--- src/rtl/cell_alloc_pkg.sv ---
// Shared types and helpers for the multi-port cell allocator.
package cell_alloc_pkg;

    localparam int unsigned CELL_NUM_DEF      = 64;
    localparam int unsigned CELL_ID_WIDTH_DEF = $clog2(CELL_NUM_DEF);
    localparam int unsigned MAX_FREE_PORTS    = 16;

    typedef logic [CELL_ID_WIDTH_DEF-1:0] cell_id_t;

    typedef enum logic {
        ST_INIT,
        ST_RUN
    } state_t;

    // One-hot round-robin pick over the first n request bits; the search
    // begins at 'start', which holds the port after the last granted one.
    function automatic logic [MAX_FREE_PORTS-1:0] rr_pick(
        input logic [MAX_FREE_PORTS-1:0] req,
        input logic [3:0]                start,
        input int unsigned               n
    );
        logic [MAX_FREE_PORTS-1:0] gnt;
        logic [3:0]                idx;
        gnt = '0;
        for (int unsigned i = 0; i < n; i++) begin
            idx = 4'((32'(start) + i) % n);
            if (req[idx] && (gnt == '0)) begin
                gnt[idx] = 1'b1;
            end
        end
        return gnt;
    endfunction

endpackage

--- src/rtl/cell_alloc_mp_free_list.sv ---
// Ring-RAM free list: async-read head, wrap-bit pointers, registered count.
module cell_free_list #(
    parameter int unsigned CELL_NUM      = 64,
    parameter int unsigned CELL_ID_WIDTH = $clog2(CELL_NUM)
) (
    input  logic                     clk,
    input  logic                     rst,
    input  logic                     push,
    input  logic [CELL_ID_WIDTH-1:0] push_id,
    input  logic                     pop,
    output logic [CELL_ID_WIDTH-1:0] pop_id,
    output logic                     empty,
    output logic                     full,
    output logic [CELL_ID_WIDTH:0]   count,
    output logic [CELL_ID_WIDTH:0]   count_next
);

    localparam int unsigned W = CELL_ID_WIDTH;

    logic [W-1:0] mem [CELL_NUM];
    logic [W:0]   rd_ptr;
    logic [W:0]   wr_ptr;
    logic         do_push;
    logic         do_pop;

    assign empty   = (rd_ptr == wr_ptr);
    assign full    = (rd_ptr[W] != wr_ptr[W]) && (rd_ptr[W-1:0] == wr_ptr[W-1:0]);
    assign pop_id  = mem[rd_ptr[W-1:0]];
    assign do_push = push && !full;
    assign do_pop  = pop && !empty;

    // Next occupancy: simultaneous push and pop cancel out.
    always_comb begin
        count_next = count;
        if (do_push && !do_pop) begin
            count_next = count + 1'b1;
        end else if (!do_push && do_pop) begin
            count_next = count - 1'b1;
        end
    end

    // Storage write; contents need no reset because INIT rewrites every entry.
    always_ff @(posedge clk) begin
        if (do_push) begin
            mem[wr_ptr[W-1:0]] <= push_id;
        end
    end

    // Pointer and count registers.
    always_ff @(posedge clk) begin
        if (rst) begin
            rd_ptr <= '0;
            wr_ptr <= '0;
            count  <= '0;
        end else begin
            if (do_push) wr_ptr <= wr_ptr + 1'b1;
            if (do_pop)  rd_ptr <= rd_ptr + 1'b1;
            count <= count_next;
        end
    end

endmodule

--- src/rtl/cell_alloc_mp.sv ---
// Multi-port free-list cell allocator: one alloc per cycle, round-robin frees.
// Optional macro CELL_ALLOC_DOUBLE_FREE_CHECK_EN adds an allocated-cell bitmap
// that drops and flags frees of cells that are not currently allocated.
module cell_alloc_mp
    import cell_alloc_pkg::*;
#(
    parameter int unsigned CELL_NUM       = 64,
    parameter int unsigned CELL_ID_WIDTH  = $clog2(CELL_NUM),
    parameter int unsigned FREE_PORT_NUM  = 4,
    parameter int unsigned INTENSE_THRESH = 32
) (
    input  logic                                   clk,
    input  logic                                   rst,
    output logic                                   init_done,
    input  logic                                   alloc_req,
    output logic                                   alloc_gnt,
    output logic [CELL_ID_WIDTH-1:0]               alloc_cell_id,
    output logic                                   alloc_intense,
    output logic [CELL_ID_WIDTH:0]                 free_count,
    input  logic [FREE_PORT_NUM-1:0]               free_req,
    output logic [FREE_PORT_NUM-1:0]               free_ready,
    input  logic [FREE_PORT_NUM*CELL_ID_WIDTH-1:0] free_cell_id,
    output logic                                   free_err
);

    localparam int unsigned W = CELL_ID_WIDTH;

    state_t                    state;
    state_t                    state_nxt;
    logic                      run;
    logic [W-1:0]              init_cnt;
    logic [3:0]                rr_ptr;
    logic [MAX_FREE_PORTS-1:0] grant_ext;
    logic [3:0]                sel_idx;
    logic [W-1:0]              sel_id;
    logic                      free_fire;
    logic                      free_valid;
    logic                      push;
    logic [W-1:0]              push_id;
    logic                      empty;
    logic                      full;
    logic [W:0]                count_next;

    // State register and INIT ID counter.
    always_ff @(posedge clk) begin
        if (rst) begin
            state    <= ST_INIT;
            init_cnt <= '0;
        end else begin
            state <= state_nxt;
            if (state == ST_INIT) init_cnt <= init_cnt + 1'b1;
        end
    end

    // Next state and run qualifier; INIT leaves after writing the last ID.
    always_comb begin
        state_nxt = state;
        run       = 1'b0;
        case (state)
            ST_INIT: if (init_cnt == W'(CELL_NUM - 1)) state_nxt = ST_RUN;
            ST_RUN:  run = 1'b1;
            default: state_nxt = ST_INIT;
        endcase
    end

    assign init_done     = run;
    assign alloc_gnt     = alloc_req && run && !empty;

    assign grant_ext  = rr_pick(MAX_FREE_PORTS'(free_req), rr_ptr, FREE_PORT_NUM);
    assign free_ready = (run && !full) ? grant_ext[FREE_PORT_NUM-1:0] : '0;
    assign free_fire  = |free_ready;

    // Index of the granted free port.
    always_comb begin
        sel_idx = '0;
        for (int unsigned i = 0; i < MAX_FREE_PORTS; i++) begin
            if (grant_ext[i]) sel_idx = 4'(i);
        end
    end

    assign sel_id = free_cell_id[32'(sel_idx)*W +: W];

    // Round-robin pointer moves past the port that completed a handshake.
    always_ff @(posedge clk) begin
        if (rst) begin
            rr_ptr <= '0;
        end else if (free_fire) begin
            rr_ptr <= (sel_idx == 4'(FREE_PORT_NUM - 1)) ? 4'd0 : sel_idx + 4'd1;
        end
    end

`ifdef CELL_ALLOC_DOUBLE_FREE_CHECK_EN
    logic [CELL_NUM-1:0] alloc_map;

    // A same-cycle alloc of the freed ID makes that free legal.
    assign free_valid = alloc_map[sel_id] || (alloc_gnt && (alloc_cell_id == sel_id));
    assign free_err   = free_fire && !free_valid;

    // Allocated-cell bitmap: set on alloc, cleared by a legal free.
    always_ff @(posedge clk) begin
        if (rst) begin
            alloc_map <= '0;
        end else begin
            if (alloc_gnt) alloc_map[alloc_cell_id] <= 1'b1;
            if (free_fire && free_valid) alloc_map[sel_id] <= 1'b0;
        end
    end
`else
    assign free_valid = 1'b1;
    assign free_err   = 1'b0;
`endif

    assign push    = (state == ST_INIT) || (free_fire && free_valid);
    assign push_id = (state == ST_INIT) ? init_cnt : sel_id;

    cell_free_list #(
        .CELL_NUM      (CELL_NUM),
        .CELL_ID_WIDTH (CELL_ID_WIDTH)
    ) u_free_list (
        .clk        (clk),
        .rst        (rst),
        .push       (push),
        .push_id    (push_id),
        .pop        (alloc_gnt),
        .pop_id     (alloc_cell_id),
        .empty      (empty),
        .full       (full),
        .count      (free_count),
        .count_next (count_next)
    );

    // Pressure flag tracks the occupancy the count register is about to hold.
    always_ff @(posedge clk) begin
        if (rst) begin
            alloc_intense <= 1'b1;
        end else begin
            alloc_intense <= (32'(count_next) <= INTENSE_THRESH);
        end
    end

endmodule

--- config.mk ---
export PLATFORM = asap7
export DESIGN_NAME = cell_alloc_mp
export DESIGN_NICKNAME = d
export VERILOG_FILES = /design/src/rtl/cell_alloc_pkg.sv /design/src/rtl/cell_alloc_mp_free_list.sv /design/src/rtl/cell_alloc_mp.sv
export SDC_FILE = /design/constraint.sdc
export NUM_CORES = 1
export LEC_CHECK = 0
export ABC_AREA = 1
export BUFFER_PORTS_ARGS = -buffer_cell BUFx2_ASAP7_75t_R
export CORE_ASPECT_RATIO = 0.7
export CORE_MARGIN = 1.2
export CORE_UTILIZATION = 50
export CORNER = BC
export CTS_CLUSTER_DIAMETER = 15
export DETAILED_ROUTE_END_ITERATION = 8
export GPL_ROUTABILITY_DRIVEN = 0
export GPL_TIMING_DRIVEN = 1
export PLACE_DENSITY = 0.66
export SYNTH_ARGS = -nofsm -noshare
export SYNTH_HDL_FRONTEND = slang
export SYNTH_SLANG_ARGS = --single-unit
--- constraint.sdc ---
# times in ps, capacitances in fF
create_clock -name clk -period 430 [get_ports clk]
set_input_delay 43 -clock clk [delete_from_list [all_inputs] [get_ports clk]]
set_output_delay 43 -clock clk [all_outputs]
set_load 5 [all_outputs]
-- Yosys cells after proc, flatten, opt, wreduce, memory -nomap -nowiden
Memory sizes are Yosys's and may differ from the RTL's. A register that Yosys moved wholly into a read port is not among the register bits.
Index checks and enable logic that the tools add are counted.
- bits in registers: 31
- input port bits: 31
- memories kept: 1
- logic and storage cells: 108
- memory bits (writable): 384
- output and inout bits: 21
- mux-type cells: 47
- reduce and logical (&&, ||, !) cells: 24
- order comparisons: 9
- shift-type cells: 1
- multiply operators: 1
- equality and inequality tests: 5
- add/sub/neg operators: 9
- bitwise gates (word level): 4
- memory list (name ; depth ; bits a word ; read ports ; clocked after Yosys merged registers in ; wr ports ; line ; RTL):
    u_free_list.mem ; 64 ; 6 ; 1 ; 1 ; 1 ; cell_alloc_mp_free_list.sv:20 ; logic [W-1:0] mem [CELL_NUM];
- operators by type and width (cell ; number):
    2-to-1 mux 4 bit ; 16
    logical NOT 16 bit ; 3
    2-to-1 mux 16 bit ; 3
    bitwise OR 16 x 4 -> 16 bit ; 3
    variable part select 24 x 8 -> 6 bit ; 1
    adder 7 x 1 -> 7 bit, second input constant ; 3
    < comparator 2 x 5 -> 1 bit, second input constant ; 4
    2-to-1 mux 6 bit ; 3
    logical AND 1 bit ; 15
    2-to-1 mux 1 bit ; 14
    2-to-1 mux 7 bit ; 2
    binary-select mux 1 bit (select 2 bit) ; 4
    demux 1 bit (select 2 bit) ; 4
    greater-or-equal comparator 2 x 1 -> 1 bit, second input constant ; 4
    equality test 7 bit ; 1
    <= comparator 7 x 6 -> 1 bit, second input constant ; 1
    subtractor 7 x 1 -> 7 bit, second input constant ; 1
    adder 6 x 1 -> 6 bit, second input constant ; 1
    equality test 6 bit ; 1
    equality test 6 bit, second input constant ; 1
    multiplier 4 x 2 -> 6 bit, second input constant ; 1
    adder 2 x 1 -> 2 bit, second input constant ; 2
    adder 2 bit, second input constant ; 2
    equality test 4 x 2 -> 1 bit, second input constant ; 1
    other kinds (6) ; 9

-- Longest topological paths before layout
Gate-level depths: netlist of the first run.
- depth after elaboration: 32
- mapped depth: 25
- gate-level depth less buffers: 23

-- Modules after synthesis
Synthesis of the first run repeated with hierarchy kept, for this count alone.
- cells, all modules: 2809
- area, all modules: 346.946 sq um
- by module, submodules not included (module ; sequential area each (sq um) ; times used ; cells each ; area an instance (sq um)):
    cell_free_list ; 119.848 ; 1 ; 2578 ; 323.341
    cell_alloc_mp ; 2.916 ; 1 ; 231 ; 23.605

-- Worst setup path after synthesis of the first run
No wires, ideal clock.
- path kind: flip-flop to flip-flop
- start point: register rr_ptr[0]
- end point: memory u_free_list.mem[15][1] (netlist bit)
- period minus slack after synthesis: 398.5 ps
- setup time: 7.8 ps
- path buffers: 4
- setup slack: 31.5 ps
- stages on the path, launching flop included: 26
- data required time: 422.2 ps
- data arrival time: 390.7 ps
- cells stage by stage: DFFHQNx1 -> BUFx6f -> INVx4 -> NAND2x1 -> AOI21x1 -> NOR2x1 -> OAI21x1 -> OAI21x1 -> NOR2x2 -> NAND2x1 -> OAI21x1 -> INVx2 -> NAND2x1 -> NOR2x1 -> NAND2x1 -> OAI21x1 -> NOR2x2 -> NAND2x2 -> OAI21x1 -> BUFx6f -> OR4x1 -> BUFx6f -> NOR2x2 -> BUFx6f -> NOR2x1 -> AO21x1
- longest elaborated chain between the ends: 32
- elaborated cells between the ends (all ways): 68
- classes of those cells: add/sub: 3; mul: 1; order compare: 8; shift: 1; mux: 39; bitwise: 3; reduce/logical: 13
- RTL lines (element ; line ; RTL):
    from (decl) ; cell_alloc_mp.sv:32 ; logic [3:0] rr_ptr;
    from (signal assigned) ; cell_alloc_mp.sv:88 ; rr_ptr <= (sel_idx == 4'(FREE_PORT_NUM - 1)) ? 4'd0 : sel_idx + 4'd1;
    < comparator 2 x 5 -> 1 bit (implied by the code) / greater-or-equal comparator 2 x 1 -> 1 bit (equally long branches) ; cell_alloc_pkg.sv:28 ; gnt[idx] = 1'b1;
    logical AND 1 bit (implied by the code) ; cell_alloc_pkg.sv:28 ;
    2-to-1 mux 1 bit (implied by the code) ; cell_alloc_pkg.sv:28 ;
    demux 1 bit (select 2 bit) ; cell_alloc_pkg.sv:28 ;
    2-to-1 mux 4 bit ; cell_alloc_pkg.sv:27 ; if (req[idx] && (gnt == '0)) begin
    logical NOT 16 bit ; cell_alloc_pkg.sv:27 ;
    logical AND 1 bit ; cell_alloc_pkg.sv:27 ;
    2-to-1 mux 16 bit ; cell_alloc_pkg.sv:27 ;
    [... 3 more ...] ; - ;
    logical NOT 16 bit ; cell_alloc_pkg.sv:27 ;
    logical AND 1 bit ; cell_alloc_pkg.sv:27 ;
    2-to-1 mux 16 bit (*) ; cell_alloc_pkg.sv:27 ;
    2-to-1 mux 1 bit ; cell_alloc_mp.sv:77 ; if (grant_ext[i]) sel_idx = 4'(i);
    2-to-1 mux 4 bit (14 in series) ; cell_alloc_mp.sv:77 ;
    multiplier 4 x 2 -> 6 bit ; cell_alloc_mp.sv:81 ; assign sel_id = free_cell_id[32'(sel_idx)*W +: W];
    variable part select 24 x 8 -> 6 bit ; cell_alloc_mp.sv:81 ;
    2-to-1 mux 6 bit ; cell_alloc_mp.sv:114 ; assign push_id = (state == ST_INIT) ? init_cnt : sel_id;
    to (decl) ; cell_alloc_mp_free_list.sv:20 ;
Every way passes the cells marked *; elsewhere a longest branch is shown, timed or not. The select of a mux whose other input is x is not followed.

-- Worst setup path after layout of the first run
- start point: register rr_ptr[0]
- end point: memory u_free_list.mem[22][3] (netlist bit)
The elaborated chain is that of the path after synthesis.

==> run summary, run 1 <==
The tools report the number of max-cap violations as 0. In this run, distinct cell masters in the synthesized netlist total 37. For the utilization after layout, the log shows 53.9%.

The slew at the pin closest to its max-slew limit works out to 238 ps. In this run, synthesis produced a sequential element count of 421. The clock passes through at most 3 buffers. Overall power consumption after layout is estimated at 0.00303 W. Measured along the y axis, the die boundary spans 22.9 microns. The sequential share of the synthesized area is 41.0%, and the final setup slack of the worst path is -0.585 ps.

The run gives -0.6 ps as the worst reg-to-reg setup slack. STA classifies the critical path endpoint as a flop. For this design, the sink count on the clock tree is 421.

TritonCTS built the clock tree. Setup violations remaining at the end of the flow were counted as 3. For the finished layout, the period the worst path requires is 431 ps.

The final reports fail on negative setup slack. The run gives 1 as the deepest level of the CTS H-tree. The run gives 0 as the number of hold violations in the final report. Setup repair after global routing could not meet its margin everywhere. After detailed routing, the average wire length per cell comes to 2.62 microns. The fraction of final layout cells with drive strength greater than 1 works out to 16.5%. The average cell area after synthesis was 0.125 sq um. Share of the cycle needed by the critical path after routing: 100%.

The total of warnings raised by yosys is 1. The clock reaches the later pin of the worst-skew pair after 70 ps. The initial utilization of the core area, before any placement, comes to 50.7%.

The pin count of the biggest net entering global routing came out at 109. The logs give 218 nW for the leakage power of the design and 21,009 for the count of vias placed by the detailed router. The tools report the number of DRC violations after detailed routing as 0. In the synthesized netlist the dominant register cell turns out to be DFFHQNx1_ASAP7_75t_R. The worst hold path belongs to the class primary input to flop.

Residual antenna-violating net count after detailed routing: 0. In the routed layout, each cell is associated on average with a via count of 8.09. The run gives 0 as the max-slew violation total from the final report.

In this run the power density over the cells is 9500 nW/um^2. In this run the biggest area consumer among cell types represents 41.0% of the synthesized area. The CTS buffer count came out at 21.

Global routing finished with a remaining overflow of 0. The run gives 2,422 as the net count after synthesis. Leaving out fill and tap cells, the most frequent cell in the layout is AO21x1_ASAP7_75t_R. The required time of the worst setup path is 493 ps, and the share of flip-flops with an asynchronous set or reset after synthesis is 0%. The flow ran to the end, but the final reports show violations. The first global-routing pass estimated 9.85 mm of wire. After clock tree synthesis, the clock-pin slew on the worst setup and hold paths is 16 ps. The logs give 725 sq um for the floorplan die area and 2,391 for the number of instances in the synthesized netlist. Measured along the x axis, the die boundary spans 31.7 microns.

For the final database, setup skew stands at 7.19 ps. The logs give 2.32 GHz for the achievable clock frequency and 299 sq um for the post-placement cell area. The maximum vdd ir drop was 5.26 mV; the count of pins on the block boundary was 52. Leaving out fill and tap cells, the most frequent cells in the layout are 939 x AO21x1_ASAP7_75t_R, 424 x NOR2x1_ASAP7_75t_R, 419 x DFFHQNx1_ASAP7_75t_R, 83 x NOR2x2_ASAP7_75t_R, 74 x BUFx6f_ASAP7_75t_R.

The dominant cell type by area after synthesis was DFFHQNx1_ASAP7_75t_R. Data arrives at the worst endpoint at 494 ps. Global routing used 10.4% of the available tracks across all layers.

The tools report the number of core rows as 75. The category of the critical setup timing path is flop to flop. The worst setup path is launched from a flop.

Of all nets on the critical path, the largest fanout is 12. The core area was 592 sq um. In this run, the number of DRC markers left after iteration 0 of detailed routing was 646.

The root buffer cell chosen for the clock tree is BUFx8_ASAP7_75t_R. Number of nets in the layout: 2,427. Sorting the synthesized cells by area gives the leading types as DFFHQNx1_ASAP7_75t_R 41%, AO21x1_ASAP7_75t_R 27%, NOR2x1_ASAP7_75t_R 14%, BUFx2_ASAP7_75t_R 4.0%, BUFx6f_ASAP7_75t_R 1.9%.

The via count of the first global-routing pass was 18,221; the post-synthesis instance area was 300 sq um. The number of antenna diodes in the final layout is 0. Once placement completed, the tool counted placed cells totaling 2,496.

The growth of design area from synthesis to finish works out to 6.39%. The tools report the total non-filler cell area in the finished layout as 319 sq um. The layout has 2,946 filler cells. First-pass detailed-route iteration total: 4. The logs give 25.7% for the normalized max-slew margin and 6.81 mm for the overall routed net length. For this run, the number of standard cells in the final layout without fillers is 2,598.

Detailed placement finished with a half-perimeter wire length of 4.09 mm. In this run the tool buffered the top-level ports with 50 buffer cells.
[per-stage QoR]
step	hold slack [ps]	setup slack (ps)	setup TNS, ps
after floorplan	39.9	31.5	0
after global placement	41.2	-21.4	-1030
after detailed placement	41.6	-30.5	-2339
after CTS	6.92	0.183	0
after global routing	6.00	-11.9	-1240
final	8.86	-0.585	-1.07
[path summary, 6_finish.rpt]
path                                   from                endpoint  cells past startpoint
worst max-delay path              rr_ptr[0]  u_free_list.mem[22][3]                     23
worst min-delay path                    rst   u_free_list.wr_ptr[5]                      3
worst max register to register    rr_ptr[0]  u_free_list.mem[22][3]                     23
worst min register to register  init_cnt[1]             init_cnt[1]                      1
[Yosys cell counts, drive strengths merged, types with 8 or more instances]
cell type and number:
AOI21 26, AND3 31, AO21 941, INV 75
DFFHQN 421, OA21 23, BUF 210, NAND3 9
OA211 8, AND2 24, OAI21 31, NOR2 501
OR4 8, XOR2 8, NAND2 45
[power by group]
group	switching [W]	leakage, nW	internal (W)	total, W
Combinational	0.000153	154	0.000180	0.000333
Sequential	0.0000600	55.9	0.00160	0.00166
Clock	0.000514	8.00	0.000519	0.00103
[area by class of cell]
type,instances,area [sq um],share of cell area (%)
Timing Repair Buffer,185,20.0,6.28
Clock buffer,33,8.03,2.52
Clock inverter,4,0.292,0.0914
Sequential cell,421,123,38.5
Inverter,75,3.46,1.08
Multi-Input combinational cell,1691,159,49.8
Tie cell,1,0.0437,0.0137
Tap cell,188,5.48,1.72
[registers in the layout, indices dropped and copies added (netlist names), named ones only]
| signal | cells |
|---|---|
| u_free_list.mem | 384 |
| state | 1 |
| init_cnt | 6 |
| rr_ptr | 2 |
| u_free_list.rd_ptr | 7 |
| alloc_intense | 1 |
| u_free_list.wr_ptr | 7 |
| u_free_list.count | 7 |
[per-layer routing]
layer  up-vias  wire length (microns)  GRT usage, %
M7           -                      0             0
M1        8052                      -             -
M4         100                    697          2.11
M3        1188                   3030          19.5
M2       11669                   2980          27.8
M6           0                      0             0
M5           0                    109          1.15
[logic make-up after synthesis]
group	after synthesis	synth area share (%)
AO/OA/AOI/OAI	1043	31.6
AND/OR/NAND/NOR	629	19.5
flip-flops	421	41.0
buffers and inverters	285	7.27
XOR/XNOR	12	0.647
other	1	0.0146
[timing repair]
action                                  CTS  global route
hold buffers                              1             0
setup buffers                             3            35
resized for setup                         9           130
gates cloned                              0            26
pin swaps                                 1            11
endpoints found under the setup margin  127           391
hold endpoints to repair                  4             0
[critical path, stage by stage, from the launching register on]
cell and delay, ps:
DFFHQNx1_ASAP7_75t_R 46, BUFx6f_ASAP7_75t_R 20, BUFx4f_ASAP7_75t_R 19, OAI21x1_ASAP7_75t_R 10, NOR2x1_ASAP7_75t_R 10, OAI21x1_ASAP7_75t_R 16
OAI21x1_ASAP7_75t_R 25, NOR2x2_ASAP7_75t_R 14, NAND2x1_ASAP7_75t_R 11, OAI21x1_ASAP7_75t_R 14, INVx2_ASAP7_75t_R 15, NAND2x2_ASAP7_75t_R 9
NOR2x1_ASAP7_75t_R 9, NAND2x1_ASAP7_75t_R 8, OAI21x1_ASAP7_75t_R 19, NOR2x2_ASAP7_75t_R 15, NAND2x2_ASAP7_75t_R 14, OAI21x1_ASAP7_75t_R 17
OR4x1_ASAP7_75t_R 34, BUFx6f_ASAP7_75t_R 18, NOR2x2_ASAP7_75t_R 12, BUFx6f_ASAP7_75t_R 20, NOR2x1_ASAP7_75t_R 9, AO21x1_ASAP7_75t_R 16
No activity file was read; power rests on OpenSTA's default activity.
==> run 2, diff against run 1 <==
--- a/config.mk
+++ b/config.mk
@@ -8,14 +8,13 @@
 export ABC_AREA = 1
 export BUFFER_PORTS_ARGS = -buffer_cell BUFx2_ASAP7_75t_R
 export CORE_ASPECT_RATIO = 0.7
-export CORE_MARGIN = 1.2
-export CORE_UTILIZATION = 50
+export CORE_UTILIZATION = 45
 export CORNER = BC
 export CTS_CLUSTER_DIAMETER = 15
 export DETAILED_ROUTE_END_ITERATION = 8
 export GPL_ROUTABILITY_DRIVEN = 0
 export GPL_TIMING_DRIVEN = 1
-export PLACE_DENSITY = 0.66
+export PLACE_DENSITY = 0.61
 export SYNTH_ARGS = -nofsm -noshare
 export SYNTH_HDL_FRONTEND = slang
 export SYNTH_SLANG_ARGS = --single-unit
==> run summary, run 2 (same netlist as run 1, synthesis figures left out) <==
The flow ran to the end, and the final reports show no timing, DRC or antenna violations. The number of DRC violations after detailed routing was 0; the max-slew violation total from the final report was 0. The share of the cycle needed by the critical path after routing is 97.7%.

Critical path's largest stage delay: 40 ps. For the worst setup path, the data required time is 495 ps. The floorplan die width was 32.8 microns; the final global-route overflow total was 0. The die is 23.6 microns tall. The growth of design area from synthesis to finish works out to 5.83%. Detailed routing placed a total of 3.03 mm of wire on M3.

Traced cell by cell, the critical path runs through BUFx10 > INVx4 > NAND2x2 > AOI21x1 > NOR2x1 > OAI21x1 > OAI21x1 > NOR2x2 > NAND2x1 > OAI21x1 > INVx2 > NAND2x1 > NOR2x1 > NAND2x1 > OAI21x1 > NOR2x2 > NAND2x2 > OAI21x1 > OR4x1 > BUFx10 > NOR2x2 > BUFx6f > NOR2x1 > AO21x1. Power spread over the standard cell area amounts to 9720 nW/um^2. After detailed routing, the wire length on M2 is 2.97 mm.

The cell count after placement came out at 2,514. Of all nets on the critical path, the largest fanout is 12. Port buffering added 50 buffers. TritonCTS built the clock tree.

For the deepest level of the CTS H-tree, the log shows 1. Counting the fill cells in the layout gives 3,241. The worst-case IR drop observed on VDD is 4.10 mV.

STA puts the critical path data arrival time at 485 ps. The tools report the global-route wire length before repair as 10.1 mm. The clock-pin slew on the worst setup and hold paths is 16 ps, and the overall routed net length is 6.84 mm. The normalized max-slew margin is 52.2%. The critical path is of the flop to flop type. In the post-route analysis, the smallest setup slack over all paths is 9.87 ps.

The initial utilization of the core area, before any placement, comes to 45.7%. For this design the static power due to leakage is 215 nW. The number of hold violations in the final report was 0; the utilization after layout was 48.3%.

At the placement stage, the worst setup path has a slack of -6.69 ps. The average via count per standard cell is 8.02, and the final count of negative-setup-slack endpoints is 0. In this run the count of I/O pins placed on the die edge is 52. Leaving out fill and tap cells, the most frequent cell in the layout is AO21x1_ASAP7_75t_R. The final setup skew came out at 8.32 ps. The later pin in the worst-skew pair is clocked with a latency of 73 ps.

The detailed router used layers up to and including M5. Global routing consumed, over all layers together, 10.0% of the routing resources. The core area came out at 657 sq um. STA classifies the critical path endpoint as a flop.

Setup repair after global routing could not meet its margin everywhere. The first detailed-routing pass took 4 iterations. Derived from the worst setup path, the maximum achievable clock frequency is 2.38 GHz.

The kind of start point of the critical path is a flop. In the layout the commonest cells are 939 x AO21x1_ASAP7_75t_R, 468 x NOR2x1_ASAP7_75t_R, 418 x DFFHQNx1_ASAP7_75t_R, 81 x BUFx3_ASAP7_75t_R, 68 x INVx1_ASAP7_75t_R. The repair_antennas step left the layout with diodes totalling 0. The final critical path time including I/O delays and setup was 420 ps.

Once detailed placement completed, the half-perimeter wirelength came to 4.17 mm. Max-cap violations in this run came to 0. For the CTS buffer count, the log shows 21. The slew at the pin closest to its max-slew limit was 153 ps; the via count of the first global-routing pass was 18,267. The longest clock path from root to sink contains 3 buffers. The worst hold path belongs to the class primary input to flop. The number of standard cells in the final layout excluding fillers was 2,608.

The detail route stage leaves a number of antenna-violating nets equal to 0. The post-route netlist has 14.6% of its cells at a drive strength greater than 1. For this run, the post-layout net count is 2,428. Dividing the detail-routed wire length by the instance count gives 2.62 microns. CTS placed an instance of BUFx8_ASAP7_75t_R at the clock tree root.

The count of cells along the worst register-to-register path is 24, and the number of instances on the worst hold path is 3. The initialized floorplan defines 79 standard-cell rows. The largest individual stage delay along the critical path comes from the cell DFFHQNx1_ASAP7_75t_R.

For the total length of routed M4 wires, the log shows 718 microns. The run gives 529 as the number of design-rule violations left by the first detailed-router iteration. The floorplan die area came out at 775 sq um. The clock drives 421 sinks. For the pin count of the biggest net entering global routing, the log shows 109. The register with the most flip-flops in the layout has 384 of them. The count of vias placed by the detailed router was 20,904. By instance count, the cell type seen most on the critical path is OAI21x1_ASAP7_75t_R.
[run 2: per-layer routing]
metal | global-route usage (%) | up-vias
M1 | - | 8052
M2 | 27.2 | 11544
M3 | 18.8 | 1200
M4 | 1.80 | 108
M5 | 1.19 | 0
M6 | 0 | 0
M7 | 0 | -
[run 2: final timing paths]
kind	from	to	slack [ps]
max	rr_ptr[0]	u_free_list.mem[15][5]	10
min	rst	u_free_list.wr_ptr[5]	5
max reg2reg	rr_ptr[0]	u_free_list.mem[15][5]	10
min reg2reg	init_cnt[1]	init_cnt[1]	42
[run 2: final cells by class]
cell class / instances / area, sq um / area share, %
Multi-Input combinational cell: 1691 / 156 / 49.2
Sequential cell: 421 / 123 / 38.7
Timing Repair Buffer: 186 / 20.3 / 6.40
Clock buffer: 30 / 8.25 / 2.60
Tap cell: 198 / 5.77 / 1.82
Inverter: 75 / 3.44 / 1.08
Clock inverter: 6 / 0.510 / 0.161
Tie cell: 1 / 0.0437 / 0.0138
[run 2: power by group]
part	internal (W)	switching, W
Combinational	0.000191	0.000154
Sequential	0.00160	0.0000587
Clock	0.000551	0.000525
[run 2: per-stage QoR]
stage	TNS [ps]	hold WS [ps]	total power (W)	cell area (sq um)
5_1_grt	-96.4	1.38	0.00314	317
4_1_cts	0	2.29	0.00308	311
2_1_floorplan	0	39.9	0.00200	300
6_report	0	4.64	0.00308	317
3_3_place_gp	-133	40.8	0.00204	301
3_5_place_dp	-620	41.2	0.00204	301
[run 2: timing repair]
item,in CTS,in global routing
pin swaps,0,24
hold buffers,1,0
gates cloned,1,10
setup endpoints to repair,189,395
setup buffers,10,36
gates resized for setup,5,13
hold endpoints to repair,5,0
[run 2: critical path: cells and delay by family, from the launching register on]
family | cells | cell delay [ps]
AOI/OAI and AO/OA | 7 | 116
buffers and inverters | 5 | 82
DFF | 1 | 40
and+or+nand+nor | 12 | 156
==> run 3, diff against run 2 <==
--- a/config.mk
+++ b/config.mk
@@ -8,13 +8,14 @@
 export ABC_AREA = 1
 export BUFFER_PORTS_ARGS = -buffer_cell BUFx2_ASAP7_75t_R
 export CORE_ASPECT_RATIO = 0.7
-export CORE_UTILIZATION = 45
+export CORE_UTILIZATION = 55
 export CORNER = BC
 export CTS_CLUSTER_DIAMETER = 15
 export DETAILED_ROUTE_END_ITERATION = 8
 export GPL_ROUTABILITY_DRIVEN = 0
 export GPL_TIMING_DRIVEN = 1
-export PLACE_DENSITY = 0.61
+export HOLD_SLACK_MARGIN = 8.0
+export PLACE_DENSITY = 0.72
 export SYNTH_ARGS = -nofsm -noshare
 export SYNTH_HDL_FRONTEND = slang
 export SYNTH_SLANG_ARGS = --single-unit
==> constraint.sdc (replaced) <==
# times in ps, capacitances in fF
create_clock -name clk -period 540 [get_ports clk]
set_input_delay 54 -clock clk [delete_from_list [all_inputs] [get_ports clk]]
set_output_delay 54 -clock clk [all_outputs]
set_load 5 [all_outputs]
==> run summary, run 3 (same netlist as run 1, synthesis figures left out) <==
The run gives 155 sq um as the multi-input combinational cell area. The count of nets left with antenna violations once routing finished came out at 0. The end of the worst register-to-register path is u_free_list.mem[15][0]. For the CTS buffer count, the log shows 21. TritonCTS built the clock tree. Subtracting the final worst setup slack from the clock period gives 521 ps. Count of vias placed by the detailed router: 20,421.

At the pin with the least slew margin, the transition time is 188 ps. Setup total negative slack on the finished layout was measured at 0 ps. The total power divided by cell area was 7990 nW/um^2; the via count of the first global-routing pass was 18,060.

The core area was 542 sq um; the number of nets in the layout was 2,311. The clock passes through at most 3 buffers. Deepest level of the CTS H-tree: 1. The number of cells on the worst reg-to-reg path is 17. The first detailed-routing pass ran for 4 iterations. For the worst setup path, the data required time is 606 ps.

The tree built by TritonCTS fans out to 421 sinks. In this run the register-to-register setup slack is 19 ps. The area used by sequential logic in the layout is 123 sq um, and the average via count per standard cell is 8.26.

Total length of routed M3 wires: 2.85 mm. The worst setup path is captured at a flop. 52 I/O pins were placed. In the layout the commonest cells are 941 x AO21x1_ASAP7_75t_R, 464 x NOR2x1_ASAP7_75t_R, 419 x DFFHQNx1_ASAP7_75t_R, 70 x INVx1_ASAP7_75t_R, 53 x BUFx2_ASAP7_75t_R.

The HPWL after detailed placement is 3.86 mm. The clock latency reported for the late side of the worst-skew pair is 72 ps, and the maximum vdd ir drop is 4.06 mV. After detailed routing, no signal wire sits above M5.

The number of flip-flops in the largest register works out to 384. Timing would allow up to 1.92 GHz. Summing internal, switching and leakage power gives 0.00242 W. The startpoint identified for the worst register-to-register timing path is rr_ptr[1].

The total inserted antenna cells is 0. The commonest non-fill, non-tap cell in the layout is AO21x1_ASAP7_75t_R. Among all stages on the critical path, the largest delay is contributed by OR4x1_ASAP7_75t_R. Setup violations remaining at the end of the flow were counted as 0. For the final setup slack of the worst path, the log shows 18.8 ps.

The tools report the global-route wire length before repair as 9.59 mm. The final global-route overflow total came out at 0. Across the run, the number of max-cap violations was 0.

The category of the critical setup timing path is flop to flop. Summed over all layers, the routed wires come to 6.26 mm. The final routed wire length divided by cell count is 2.53 microns, and the floorplan die width is 29.9 microns. The max-slew violation total from the final report is 0, and the total routed wire length on the M2 layer is 2.64 mm.

The critical path goes through INVx2 > NOR2x1 > AOI22x1 > AND3x1 > NOR2x1 > NAND3x1 > OAI21x1 > NOR2x2 > NAND3x1 > OAI21x1 > NOR2x2 > NAND2x2 > OAI21x1 > OR4x1 > NOR2x2 > NOR2x1 > AO21x1. The logs give 72 for the number of core rows and 2,707 for the number of filler cells placed in the layout. The die covers 644 sq um. The finished cells cover 302 sq um. Once placement finished, the instance area stood at 293 sq um. The utilization after layout was 55.8%; the data arrival at the endpoint of the critical path was 587 ps.

Global routing used 11.4% of the available tracks. Kind of start point of the critical path: a flop. The sum of buffers and inverters on the critical path works out to 1. Broken down by cell family, the worst path's largest delay share belongs to simple AND/OR/NAND/NOR gates. Buffers placed on the I/O ports in this run total 50. Before CTS, the worst setup slack after placement is 26.1 ps.

The clock-pin slew on the worst setup and hold paths works out to 16 ps. The number of DRC violations after detailed routing was 0. In this run the number of cells on the critical path is 17. Number of instances on the worst hold path: 3.

In this run the worst setup path terminates at u_free_list.mem[15][0]. Vertical die dimension: 21.5 microns. The share of the cycle needed by the critical path after routing was 96.5%; the number of design-rule violations left by the first detailed-router iteration was 562.

The worst setup path startpoint was rr_ptr[1]. In this design, the stage delay of the slowest critical-path cell is 85 ps. The peak fanout along the critical path is 14. Setup repair after global routing left no endpoint under its margin. The normalized max-slew margin came out at 41.3%. Once the floorplan was initialized, standard cells occupied 55.3% of the core. Clock skew on the completed layout was measured at 8.44 ps. Wire segments on M4 add up to 642 microns in the final route. In the final layout, the share of cells above drive strength 1 is 10.1%. The pin count of the biggest net entering global routing is 93, and the number of hold violations in the final report is 0.

The min-delay analysis places its worst path in the category primary input to flop. The run finished with clean final reports. The analysis attributes to cell leakage a power of 196 nW.

Growth of design area from synthesis to finish: 0.832%. The tree is rooted in a BUFx8_ASAP7_75t_R.
-- run 3: power breakdown --
group | internal [W] | switching, W
logic | 0.000137 | 0.000118
clock network | 0.000428 | 0.000409
registers | 0.00128 | 0.0000477
-- run 3: worst min-delay path by stage --
| stage | start | to | slack [ps] |
|---|---|---|---|
| final | rst | u_free_list.count[6] | 20 |
| after CTS | rst | u_free_list.wr_ptr[5] | 18 |
| after detailed placement | init_cnt[1] | init_cnt[1] | 42 |
| after floorplan | init_cnt[1] | init_cnt[1] | 40 |
| after global routing | rst | u_free_list.count[6] | 18 |
| after global placement | init_cnt[1] | init_cnt[1] | 41 |
-- run 3: worst min-delay path, stage by stage --
cell	delay, ps
BUFx2_ASAP7_75t_R	10
BUFx2_ASAP7_75t_R	25
AOI21x1_ASAP7_75t_R	12
-- run 3: layer usage --
| metal | up-vias | global-route usage [%] |
|---|---|---|
| M2 | 11226 | 30.2 |
| M6 | 0 | 0 |
| M7 | - | 0 |
| M3 | 1263 | 21.9 |
| M4 | 123 | 2.19 |
| M1 | 7809 | - |
| M5 | 0 | 1.44 |
-- run 3: layout make-up --
cell class                      count  share of cell area [%]
Inverter                           75                    1.12
Clock inverter                      4                   0.188
Tap cell                          181                    1.75
Tie cell                            1                  0.0145
Clock buffer                       31                    2.70
Sequential cell                   421                    40.6
Timing Repair Buffer               76                    2.26
Multi-Input combinational cell   1684                    51.3
-- run 3: timing repair --
item,in CTS,in global routing
endpoints found under the hold margin,3,0
setup endpoints to repair,0,0
setup buffers,0,0
hold buffers,1,0
gates resized for setup,0,0
-- run 3: through the flow --
step,instances,hold WS (ps)
after global routing,2473,18.2
after global placement,2437,41.4
final,2473,20.2
after CTS,2473,18.2
after detailed placement,2437,41.9
after floorplan,2391,39.9
